$ cat src/rtl/seq_detector.sv
// rtl/seq_detector.sv - registered pattern detector over a valid-qualified symbol stream
//
// Ports:
//   i_clk        rising-edge clock
//   i_rst        synchronous active-high reset, highest priority
//   i_clear      synchronous soft clear of state, index, timer and match counter
//   i_valid      qualifies i_sym this cycle
//   i_sym        input symbol (SYM_W bits)
//   i_pattern    target pattern, symbol k at [k*SYM_W +: SYM_W], k=0 expected first
//   o_state      IDLE=0, MATCH=1, DONE=2
//   o_idx        pattern symbols matched so far
//   o_match      high for the single DONE cycle
//   o_timeout    one-cycle pulse following an idle-timeout abort
//   o_match_cnt  saturating count of completed matches
module seq_detector #(
  parameter int SYM_W   = 4,
  parameter int SEQ_LEN = 4,
  parameter int TIMEOUT = 15,
  parameter int CNT_W   = 8,
  localparam int IDX_W  = $clog2(SEQ_LEN + 1)
) (
  input  logic                     i_clk,
  input  logic                     i_rst,
  input  logic                     i_clear,
  input  logic                     i_valid,
  input  logic [SYM_W-1:0]         i_sym,
  input  logic [SEQ_LEN*SYM_W-1:0] i_pattern,
  output logic [1:0]               o_state,
  output logic [IDX_W-1:0]         o_idx,
  output logic                     o_match,
  output logic                     o_timeout,
  output logic [CNT_W-1:0]         o_match_cnt
);

  typedef enum logic [1:0] {
    IDLE  = 2'd0,
    MATCH = 2'd1,
    DONE  = 2'd2,
    BAD   = 2'd3
  } state_t;

  state_t           state_q, state_d;
  logic [IDX_W-1:0] idx_q, idx_d;
  logic [7:0]       timer_q, timer_d;
  logic             timeout_q, timeout_d;
  logic [CNT_W-1:0] cnt_q;
  logic             cnt_inc;
  logic [SYM_W-1:0] exp_sym;
  logic             hit_first;

  // Symbol expected at the current index, taken live from i_pattern.
  always_comb begin
    exp_sym = '0;
    for (int k = 0; k < SEQ_LEN; k++) begin
      if (idx_q == IDX_W'(k)) exp_sym = i_pattern[k*SYM_W +: SYM_W];
    end
  end

  assign hit_first = i_valid && (i_sym == i_pattern[SYM_W-1:0]);

  always_comb begin
    state_d   = state_q;
    idx_d     = idx_q;
    timer_d   = 8'd0;
    timeout_d = 1'b0;
    cnt_inc   = 1'b0;
    case (state_q)
      IDLE, DONE: begin
        state_d = hit_first ? MATCH : IDLE;
        idx_d   = hit_first ? IDX_W'(1) : '0;
      end
      MATCH: begin
        if (i_valid) begin
          if (i_sym == exp_sym) begin
            if (idx_q == IDX_W'(SEQ_LEN - 1)) begin
              state_d = DONE;
              idx_d   = IDX_W'(SEQ_LEN);
              cnt_inc = 1'b1;
            end else begin
              idx_d = idx_q + IDX_W'(1);
            end
          end else if (hit_first) begin
            // Only restart on the first pattern symbol; no deeper overlap search.
            idx_d = IDX_W'(1);
          end else begin
            state_d = IDLE;
            idx_d   = '0;
          end
        end else if (timer_q == 8'(TIMEOUT - 1)) begin
          // This idle cycle brings the timer to TIMEOUT: abort the partial match.
          state_d   = IDLE;
          idx_d     = '0;
          timeout_d = 1'b1;
        end else begin
          timer_d = timer_q + 8'd1;
        end
      end
      default: begin
        state_d = IDLE;
        idx_d   = '0;
      end
    endcase
  end

  always_ff @(posedge i_clk) begin
    if (i_rst || i_clear) begin
      state_q   <= IDLE;
      idx_q     <= '0;
      timer_q   <= 8'd0;
      timeout_q <= 1'b0;
      cnt_q     <= '0;
    end else begin
      state_q   <= state_d;
      idx_q     <= idx_d;
      timer_q   <= timer_d;
      timeout_q <= timeout_d;
      if (cnt_inc && (cnt_q != {CNT_W{1'b1}})) cnt_q <= cnt_q + CNT_W'(1);
    end
  end

  assign o_state     = state_q;
  assign o_idx       = idx_q;
  assign o_match     = (state_q == DONE);
  assign o_timeout   = timeout_q;
  assign o_match_cnt = cnt_q;

endmodule

$ cat config.mk
export PLATFORM = asap7
export DESIGN_NAME = seq_detector
export DESIGN_NICKNAME = d
export VERILOG_FILES = /design/src/rtl/seq_detector.sv
export SDC_FILE = /design/constraint.sdc
export NUM_CORES = 1
export LEC_CHECK = 0
export BUFFER_PORTS_ARGS = -buffer_cell BUFx2_ASAP7_75t_R
export CORE_MARGIN = 1.5
export CORE_UTILIZATION = 34
export CORNER = TC
export DETAILED_ROUTE_END_ITERATION = 10
export GPL_TIMING_DRIVEN = 0
export PLACE_DENSITY = 0.53
export SLEW_MARGIN = 10
export SYNTH_ARGS = -nofsm -noshare
export SYNTH_HDL_FRONTEND = slang
export SYNTH_SLANG_ARGS = --single-unit
export TNS_END_PERCENT = 100
$ cat constraint.sdc
# times in ps, capacitances in fF
create_clock -name i_clk -period 390 [get_ports i_clk]
set_input_delay 39 -clock i_clk [delete_from_list [all_inputs] [get_ports i_clk]]
set_output_delay 39 -clock i_clk [all_outputs]
set_load 2 [all_outputs]
==> results of run 1 <==
power groups by stage:
stage	sequential (mW)	clock, mW	combinational (mW)
finish	0.0665	0.0276	0.0193
global route	0.0665	0.0296	0.0202
CTS	0.0665	0.0285	0.0194
detailed placement	0.0696	0	0.0193
global placement	0.0696	0	0.0193
floorplan	0.0696	0	0.0132
flip-flops by register name, summed over array words and instances (netlist names):
signal / cells
timer_q: 8
o_idx: 3
o_state: 2
o_timeout: 1
o_match_cnt: 8
worst paths after layout:
check	slack [ps]	cells past startpoint	end
max	54	9	o_match_cnt[4]$_SDFFE_PP0P_
min	19	3	o_timeout$_SDFF_PP0_
max reg2reg	54	9	o_match_cnt[4]$_SDFFE_PP0P_
min reg2reg	61	1	o_match_cnt[5]$_SDFFE_PP0P_
logic make-up (layout without fill, tap and decap cells):
family	after synthesis	after routing	synth area share, %
AND/OR/NAND/NOR	75	75	34.7
AO/OA/AOI/OAI	29	29	15.5
buffers and inverters	23	64	6.53
flip-flops	22	22	31.3
XOR/XNOR	15	15	12.0
worst register-to-register path, stage by stage (launching register included):
cell and delay [ps]:
DFFHQNx1 69, BUFx6f 29, AND2x2 23, AO21x1 21
AO22x1 35, XNOR2x1 26, AND5x2 36, BUFx6f 33
NAND3x1 23, AND3x2 31
area by class of cell:
| cell class | count | area (um^2) | share of cell area, % |
|---|---|---|---|
| flip-flops and latches | 22 | 6.42 | 25.5 |
| plain buffers | 4 | 0.481 | 1.91 |
| well taps | 56 | 1.63 | 6.49 |
| multi-input cells | 119 | 12.8 | 50.8 |
| clock buffers | 3 | 0.219 | 0.870 |
| repair buffers | 38 | 2.77 | 11.0 |
| inverters | 19 | 0.860 | 3.42 |
per-stage QoR:
step	worst slack [ps]	util [%]	cell area [um^2]
finish	53.5	43.1	25.2
CTS	54.1	43.1	25.2
global route	45.0	43.1	25.2
detailed placement	56.7	42.7	24.9
floorplan	75.3	-	20.5
global placement	56.9	42.7	24.9
routing by layer:
layer	global-route usage [%]	up-vias	part of all wire [%]
M1	-	638	-
M2	9.00	793	39
M3	8.93	68	45
M4	2.10	32	7.0
M5	1.66	0	8.2
M6	0	0	0
M7	0	-	0
cells in the final DEF, fill, tap and decap left out:
| cell | instances |
|---|---|
| BUFx2 | 42 |
| DFFHQNx1 | 22 |
| AND2x2 | 18 |
| INVx1 | 17 |
| AND3x1 | 14 |
| AO21x1 | 14 |
| OR3x1 | 10 |
| NOR2x1 | 8 |
| NAND2x1 | 8 |
| XNOR2x2 | 6 |
| XOR2x2 | 5 |
| XNOR2x1 | 4 |
| AND4x1 | 3 |
| OR2x2 | 3 |
| AO22x2 | 3 |
| OR4x1 | 3 |
| OA21x2 | 3 |
| AOI21x1 | 3 |
| INVx2 | 2 |
| BUFx6f | 2 |
| AND5x1 | 2 |
| OR5x1 | 2 |
| NAND3x1 | 2 |
| BUFx4f | 1 |
| OAI21x1 | 1 |
| AO22x1 | 1 |
| OAI22x1 | 1 |
| AND5x2 | 1 |
| AO32x1 | 1 |
| OA211x2 | 1 |
| AND3x2 | 1 |
| AO31x2 | 1 |
==> metrics.cfg, run 1 <==
[run_status]
status = complete, no violations

[setup_path]
slowest_stage = DFFHQNx1
crit_family = simple AND/OR/NAND/NOR gates
path_buf_inv = 2
crit_top_cell = BUFx6f
cp.arrival_ps = 373
cp-end-kind = flop
slowest_delay_ps = 69
required_ps = 427
crit_type = reg2reg
start_kind = flop
r2r-start = o_idx[0]$_SDFFE_PP0P_
path_cells = BUFx6f, AND2x2, AO21x1, AO22x1, XNOR2x1, AND5x2, BUFx6f, NAND3x1, AND3x2
crit_start = o_idx[0]$_SDFFE_PP0P_
worstPathMaxFanout = 10

[timing]
finalSetupTns_ps = 0
hold_slack_ps = 18.9
tightest_slew_ps = 55.1
hold_viol = 0
fin_skew_ps = 3.69
rsz0062_at_grt = no
min_period_ps = 336
slew_headroom_pct = 82.8
setup_viol = 0
maxClockFrequency_mhz = 2970
final_max_slew_viol_count = 0
post-route-period-util_pct = 86.3

[global_routing]
grt_max_degree = 12
overflow = 0
grt_usage_pct = 4.45
grt_pass1_wl_um = 663
grt_pass1_vias = 1546

[cts]
cts_setup_buffers = 0
numCtsBuffers = 3
clock-sinks = 22
cts_buffer_depth = 2
cts.reportedPaths.clkPinSlew_ps = 36
cts-resized-gates = 0
cts_hold_repair.buffers = 0
htreeDepth = 1
clk_latency_ps = 47
cts_tree = built
root_buffer = BUFx2

[synthesis]
yosys-top-cells-count = 22 x DFFHQNx1, 18 x AND2x2, 17 x INVx1
synthArstFlopShare_pct = 0
synthesis.area_um2 = 20.5
syn-num-nets = 188
ys_seq_area_share_pct = 31.3
synth_top_cell_by_area = DFFHQNx1
yosys_register_bits = 22
synth_top_area_share_pct = 31.3
synth_area_leaders = DFFHQNx1 31%, AND2x2 7.7%, AND3x1 6.0%, AO21x1 6.0%, XNOR2x2 4.7%
yosys_warnings = 1
yosysMostFrequentCell = DFFHQNx1
synth_flop_cell = DFFHQNx1
synth_cell_types = 32
syn-instance-count = 164
avgSynthCellArea_um2 = 0.125

[floorplanning]
rows = 28
die_area_um2 = 116
io_pins = 39
chipWidth_um = 10.8
start_util_pct = 35.2
die_h_um = 10.8
coreArea_um2 = 58.4

[routing]
routedWlPerCell_um = 1.60
via_per_inst = 5.87
ant_nets = 0
wl_m4_um = 29
totalWireLength_um = 417
m3_length_um = 189
num_vias = 1531
remaining_drc_errors = 0
wl_m2_um = 163
drtIter0Drc = 14
first_pass_iters = 2

[placed_design]
post-dp-hpwl_um = 347
gp_congestion = 0.504
place_inst = 258
port_buffers = 38

[pwr]
comb_power_share_pct = 17.0
intPower_mw = 0.0864
seq_power_share_pct = 58.7
vdd.ir_drop.worst_uv = 1180
leakagePower_nw = 22.5
power_switching_share_pct = 23.8
clockPowerShare_pct = 24.3
power_mw = 0.113
switching_power_mw = 0.0270
p_per_area_nw_per_um2 = 4510

[finish]
nets = 231
final_cell_count_no_fill = 261
drive_gt1_share_pct = 43.4
diodes = 0
syn_to_final_growth_pct = 22.5
nFillCells = 325

[hold_path]
min_path_type = in2reg
hp-start = i_valid

[flow_run]
cap_violations = 0

Note: power is estimated with default switching activity, not from simulation.
==> inputs of run 2 (changes only) <==
clock period = 336 ps   (was 390 ps; I/O delays follow)
==> run 2 against run 1 <==
Net effect:
- fmax grew 3.9%
- largest cell class unchanged
- combinational power grew 16%
- clock skew grew 0.24 ps
- sequential share of layout area shrank 0.18 points
- sequential power grew 16%
- clock power grew 17%
- critical path depth is the same
==> metrics.cfg, run 2 (same netlist as run 1, synthesis figures left out) <==
[routing]
routedWlPerCell_um = 1.59  ; -0.52%
remaining_drc_errors = 0  ; unchanged
via_per_inst = 5.84  ; -0.50%
first_pass_iters = 2  ; unchanged
totalWireLength_um = 418  ; +0.24%
ant_nets = 0  ; unchanged
drtIter0Drc = 23  ; +9
num_vias = 1535  ; +0.26%

[cts]
numCtsBuffers = 3  ; unchanged
clk_latency_ps = 47  ; about the same
clock-sinks = 22  ; unchanged
cts_buffer_depth = 2  ; unchanged
cts-resized-gates = 0  ; unchanged
cts_tree = built
root_buffer = BUFx2
htreeDepth = 1  ; unchanged
cts.reportedPaths.clkPinSlew_ps = 36  ; about the same

[hold_path]
hold_path_depth = 3  ; unchanged
min_path_type = in2reg

[setup_path]
required_ps = 373  ; -54 ps
path_cells = BUFx6f, AND2x2, AO21x1, AO22x1, XNOR2x1, AND5x2, BUFx6f, NAND3x1, AND3x2
cp.arrival_ps = 361  ; -12 ps
slowest_delay_ps = 69  ; about the same
start_kind = flop
crit_family = simple AND/OR/NAND/NOR gates
path_buf_inv = 2  ; unchanged
crit_type = reg2reg
worst-path-stages = 9  ; unchanged
slowest_stage = DFFHQNx1
cp-end-kind = flop
r2r.worst_path.cells = 9  ; unchanged
worstPathMaxFanout = 10  ; unchanged
crit_top_cell = BUFx6f

[timing]
setup_viol = 0  ; unchanged
hold_viol = 0  ; unchanged
min_period_ps = 324  ; -12.7 ps
tightest_slew_ps = 54.8  ; -0.329 ps
final_max_slew_viol_count = 0  ; unchanged
setup_ws_ps = 12.2  ; -41.3 ps
rsz0062_at_grt = no
slew_headroom_pct = 82.9  ; +0.10 points
maxClockFrequency_mhz = 3090  ; +3.9%
fin_skew_ps = 3.93  ; +0.245 ps
finalSetupTns_ps = 0  ; unchanged
post-route-period-util_pct = 96.4  ; +10 points

[placed_design]
place_area_um2 = 24.9  ; unchanged
place_inst = 258  ; unchanged
post-dp-hpwl_um = 347  ; unchanged
place_ws_ps = 2.68  ; -54.0 ps
port_buffers = 38  ; unchanged
gp_congestion = 0.504  ; unchanged

[floorplanning]
start_util_pct = 35.2  ; unchanged
die_area_um2 = 116  ; unchanged
chipWidth_um = 10.8  ; unchanged
coreArea_um2 = 58.4  ; unchanged
rows = 28  ; unchanged
die_h_um = 10.8  ; unchanged
io_pins = 39  ; unchanged

[finish]
nets = 233  ; +0.87%
final_cell_count_no_fill = 263  ; +0.77%
drive_gt1_share_pct = 44.0  ; +0.55 points
layout_commonest_cell = BUFx2
diodes = 0  ; unchanged
syn_to_final_growth_pct = 23.4
finalInstanceArea_um2 = 25.3  ; +0.70%
final_cell_mix = 42 x BUFx2, 22 x DFFHQNx1, 18 x AND2x2, 17 x INVx1

[pwr]
switching_power_mw = 0.0316  ; +17%
seq_power_share_pct = 58.6  ; about the same
vdd.ir_drop.worst_uv = 1370  ; +16%
intPower_mw = 0.100  ; +16%
clockPowerShare_pct = 24.4  ; about the same
leakagePower_nw = 22.9  ; +1.8%
power_switching_share_pct = 23.9  ; +0.12 points
p_per_area_nw_per_um2 = 5210  ; +15%
comb_power_share_pct = 17.0  ; about the same

[global_routing]
grt_pass1_vias = 1546  ; unchanged
grt_usage_pct = 4.45  ; unchanged
grt_max_degree = 12  ; unchanged
overflow = 0  ; unchanged
grt_pass1_wl_um = 663  ; unchanged

[run_status]
status = complete, no violations

[flow_run]
cap_violations = 0  ; unchanged

==> run 2: worst paths after layout <==
path                                                     to                        start  slack [ps]
worst min register to register  o_match_cnt[5]$_SDFFE_PP0P_  o_match_cnt[5]$_SDFFE_PP0P_          61
worst max register to register  o_match_cnt[4]$_SDFFE_PP0P_        o_idx[0]$_SDFFE_PP0P_          12
worst min-delay path                   o_timeout$_SDFF_PP0_                      i_valid          14
worst max-delay path            o_match_cnt[4]$_SDFFE_PP0P_        o_idx[0]$_SDFFE_PP0P_          12
==> run 2: what timing repair did <==
item	in CTS	in global routing
setup endpoints to repair	0	3
setup buffers	0	2
hold buffers	0	0
==> run 2: power groups by stage <==
stage,combinational (mW),sequential (mW),clock [mW]
floorplan,0.0153,0.0808,0
global placement,0.0224,0.0808,0
detailed placement,0.0224,0.0808,0
CTS,0.0225,0.0772,0.0331
global route,0.0235,0.0772,0.0344
finish,0.0224,0.0772,0.0322
==> run 2: metrics by stage <==
step	util [%]	hold slack, ps	power, mW
finish	43.4	13.6	0.132
global route	43.4	12.6	0.135
CTS	43.1	12.5	0.133
detailed placement	42.7	63.1	0.103
global placement	42.7	61.6	0.103
floorplan	-	49.7	0.0960
==> run 2: worst min-delay path, cell delays in order <==
cell,delay (ps)
BUFx2,16
INVx1,9
AND5x1,22
==> run 2: layout make-up <==
class	instances	area (um^2)
flip-flops and latches	22	6.42
well taps	56	1.63
fillers	327	33.1
repair buffers	40	2.95
multi-input cells	119	12.8
plain buffers	4	0.481
clock buffers	3	0.219
inverters	19	0.860
==> run 2: per-layer routing <==
layer	vias to the layer above	track usage [%]	routed length [um]
M7	-	0	0
M6	0	0	0
M5	0	1.66	34
M4	31	2.10	36
M3	80	8.93	186
M2	782	9.00	159
M1	642	-	-
==> inputs of run 3 (changes only) <==
PLACE_DENSITY = 0.61   (was 0.53)
clock period = 360 ps   (was 336 ps; I/O delays follow)
==> run 3 against run 2 <==
Net effect:
- wire length is 8.1% lower
- clock-buffer cell count unchanged
- largest power group unchanged
- critical endpoint is now o_match_cnt[1]$_SDFFE_PP0P_
- highest routed layer unchanged
- clock skew rose by 0.98 ps
==> metrics.cfg, run 3 (same netlist as run 1, synthesis figures left out) <==
[hold_path]
min_path_type = in2reg

[pwr]
vdd.ir_drop.worst_uv = 1390  ; +1.7%
power_mw = 0.126  ; -4.4%
leakagePower_nw = 22.6  ; -1.4%
p_per_area_nw_per_um2 = 5000  ; -4.0%

[placed_design]
port_buffers = 38  ; unchanged
gp_congestion = 0.497  ; -1.3%
post-dp-hpwl_um = 323  ; -6.8%
place_inst = 258  ; unchanged
place_area_um2 = 24.9  ; unchanged

[timing]
slew_headroom_pct = 82.3  ; -0.54 points
setup_viol = 0  ; unchanged
post-route-period-util_pct = 93.4  ; -3.0 points
hold_viol = 0  ; unchanged
min_period_ps = 336  ; +12.4 ps
rsz0062_at_grt = no
maxClockFrequency_mhz = 2980  ; -3.7%
tightest_slew_ps = 56.5  ; +1.74 ps
finalSetupTns_ps = 0  ; unchanged
final_max_slew_viol_count = 0  ; unchanged
fin_skew_ps = 4.91  ; +0.978 ps

[routing]
routedWlPerCell_um = 1.47  ; -7.8%
drtIter0Drc = 21  ; -8.7%
via_per_inst = 5.69  ; -2.6%
remaining_drc_errors = 0  ; unchanged
totalWireLength_um = 384  ; -8.1%
first_pass_iters = 2  ; unchanged
num_vias = 1490  ; -2.9%
ant_nets = 0  ; unchanged

[global_routing]
overflow = 0  ; unchanged
grt_pass1_vias = 1406  ; -9.1%
grt_usage_pct = 4.20  ; -0.25 points
grt_max_degree = 14  ; +2
grt_pass1_wl_um = 625  ; -5.7%

[finish]
syn_to_final_growth_pct = 22.9
layout_commonest_cell = BUFx2
final_cell_mix = 42 x BUFx2, 22 x DFFHQNx1, 18 x AND2x2, 17 x INVx1
diodes = 0  ; unchanged
fin_util_pct = 43.2  ; -0.17 points
drive_gt1_share_pct = 43.7  ; -0.27 points
nets = 231  ; -0.86%
finalInstanceArea_um2 = 25.2  ; -0.40%
final_cell_count_no_fill = 262  ; -0.38%

[setup_path]
crit_top_cell = BUFx6f
slowest_delay_ps = 71  ; +2 ps
cp.arrival_ps = 374  ; +13 ps
crit_type = reg2reg
worstPathMaxFanout = 10  ; unchanged
path_cells = BUFx6f, AND2x2, AO21x1, AO22x2, XNOR2x1, AND5x2, BUFx6f, AND3x1, OA21x2
required_ps = 398  ; +25 ps
reg2reg_slack_ps = 24  ; +12 ps
slowest_stage = DFFHQNx1
cp-end-kind = flop
start_kind = flop

[cts]
cts-resized-gates = 0  ; unchanged
cts_hold_repair.buffers = 0  ; unchanged
cts_tree = built
cts.reportedPaths.clkPinSlew_ps = 41  ; +5 ps
htreeDepth = 1  ; unchanged
cts_buffer_depth = 2  ; unchanged
numCtsBuffers = 3  ; unchanged
cts_setup_buffers = 0  ; unchanged
clk_latency_ps = 49  ; +2 ps
root_buffer = BUFx2
clock-sinks = 22  ; unchanged

[floorplanning]
rows = 28  ; unchanged
start_util_pct = 35.2  ; unchanged
chipWidth_um = 10.8  ; unchanged
io_pins = 39  ; unchanged
coreArea_um2 = 58.4  ; unchanged
die_area_um2 = 116  ; unchanged
die_h_um = 10.8  ; unchanged

[flow_run]
cap_violations = 0  ; unchanged

[run_status]
status = complete, no violations

run 3: cell types whose count changed in the layout (fill, tap and decap cells not counted):
cell | previous run | this run
BUFx3 | 2 | 0
INVx3 | 0 | 1
run 3: per-stage QoR:
step / hold slack (ps) / setup slack (ps)
after CTS: 12.0 / 22.2
final: 14.2 / 23.9
after global routing: 12.8 / 12.2
after floorplan: 52.1 / 45.3
after detailed placement: 62.5 / 29.0
after global placement: 62.7 / 27.2
run 3: critical path: cells and delay by family (launching register included):
family	cells	cell delay, ps
AND/OR/NAND/NOR	3	104
AO/OA/AOI/OAI	3	72
buffers and inverters	2	60
flip-flops	1	71
XOR/XNOR	1	14
run 3: routing by layer:
| layer | up-vias | track usage (%) | wire (um) |
|---|---|---|---|
| M1 | 639 | - | - |
| M2 | 763 | 9.21 | 161 |
| M3 | 71 | 7.62 | 169 |
| M4 | 17 | 1.89 | 36 |
| M5 | 0 | 1.92 | 17 |
| M6 | 0 | 0 | 0 |
| M7 | - | 0 | 0 |
run 3: power by group:
part | leakage [nW] | switching, mW | internal (mW)
combinational | 17.5 | 0.00774 | 0.0129
sequential | 4.81 | 0.000196 | 0.0718
clock | 0.281 | 0.0235 | 0.00986
total | 22.6 | 0.0314 | 0.0946
run 3: worst paths after layout:
path,endpoint,cells after the start,start
max reg2reg,o_match_cnt[1]$_SDFFE_PP0P_,9,o_idx[0]$_SDFFE_PP0P_
min,o_timeout$_SDFF_PP0_,3,i_valid
min reg2reg,o_match_cnt[5]$_SDFFE_PP0P_,1,o_match_cnt[5]$_SDFFE_PP0P_
max,o_match_cnt[1]$_SDFFE_PP0P_,9,o_idx[0]$_SDFFE_PP0P_
run 3: area by class of cell:
type | instances | area, um^2
fill | 330 | 33.2
multi-input combinational | 119 | 12.8
sequential | 22 | 6.42
timing repair buffer | 38 | 2.77
tap | 56 | 1.63
inverter | 19 | 0.860
buffer | 4 | 0.481
clock buffer | 3 | 0.219
clock inverter | 1 | 0.0729
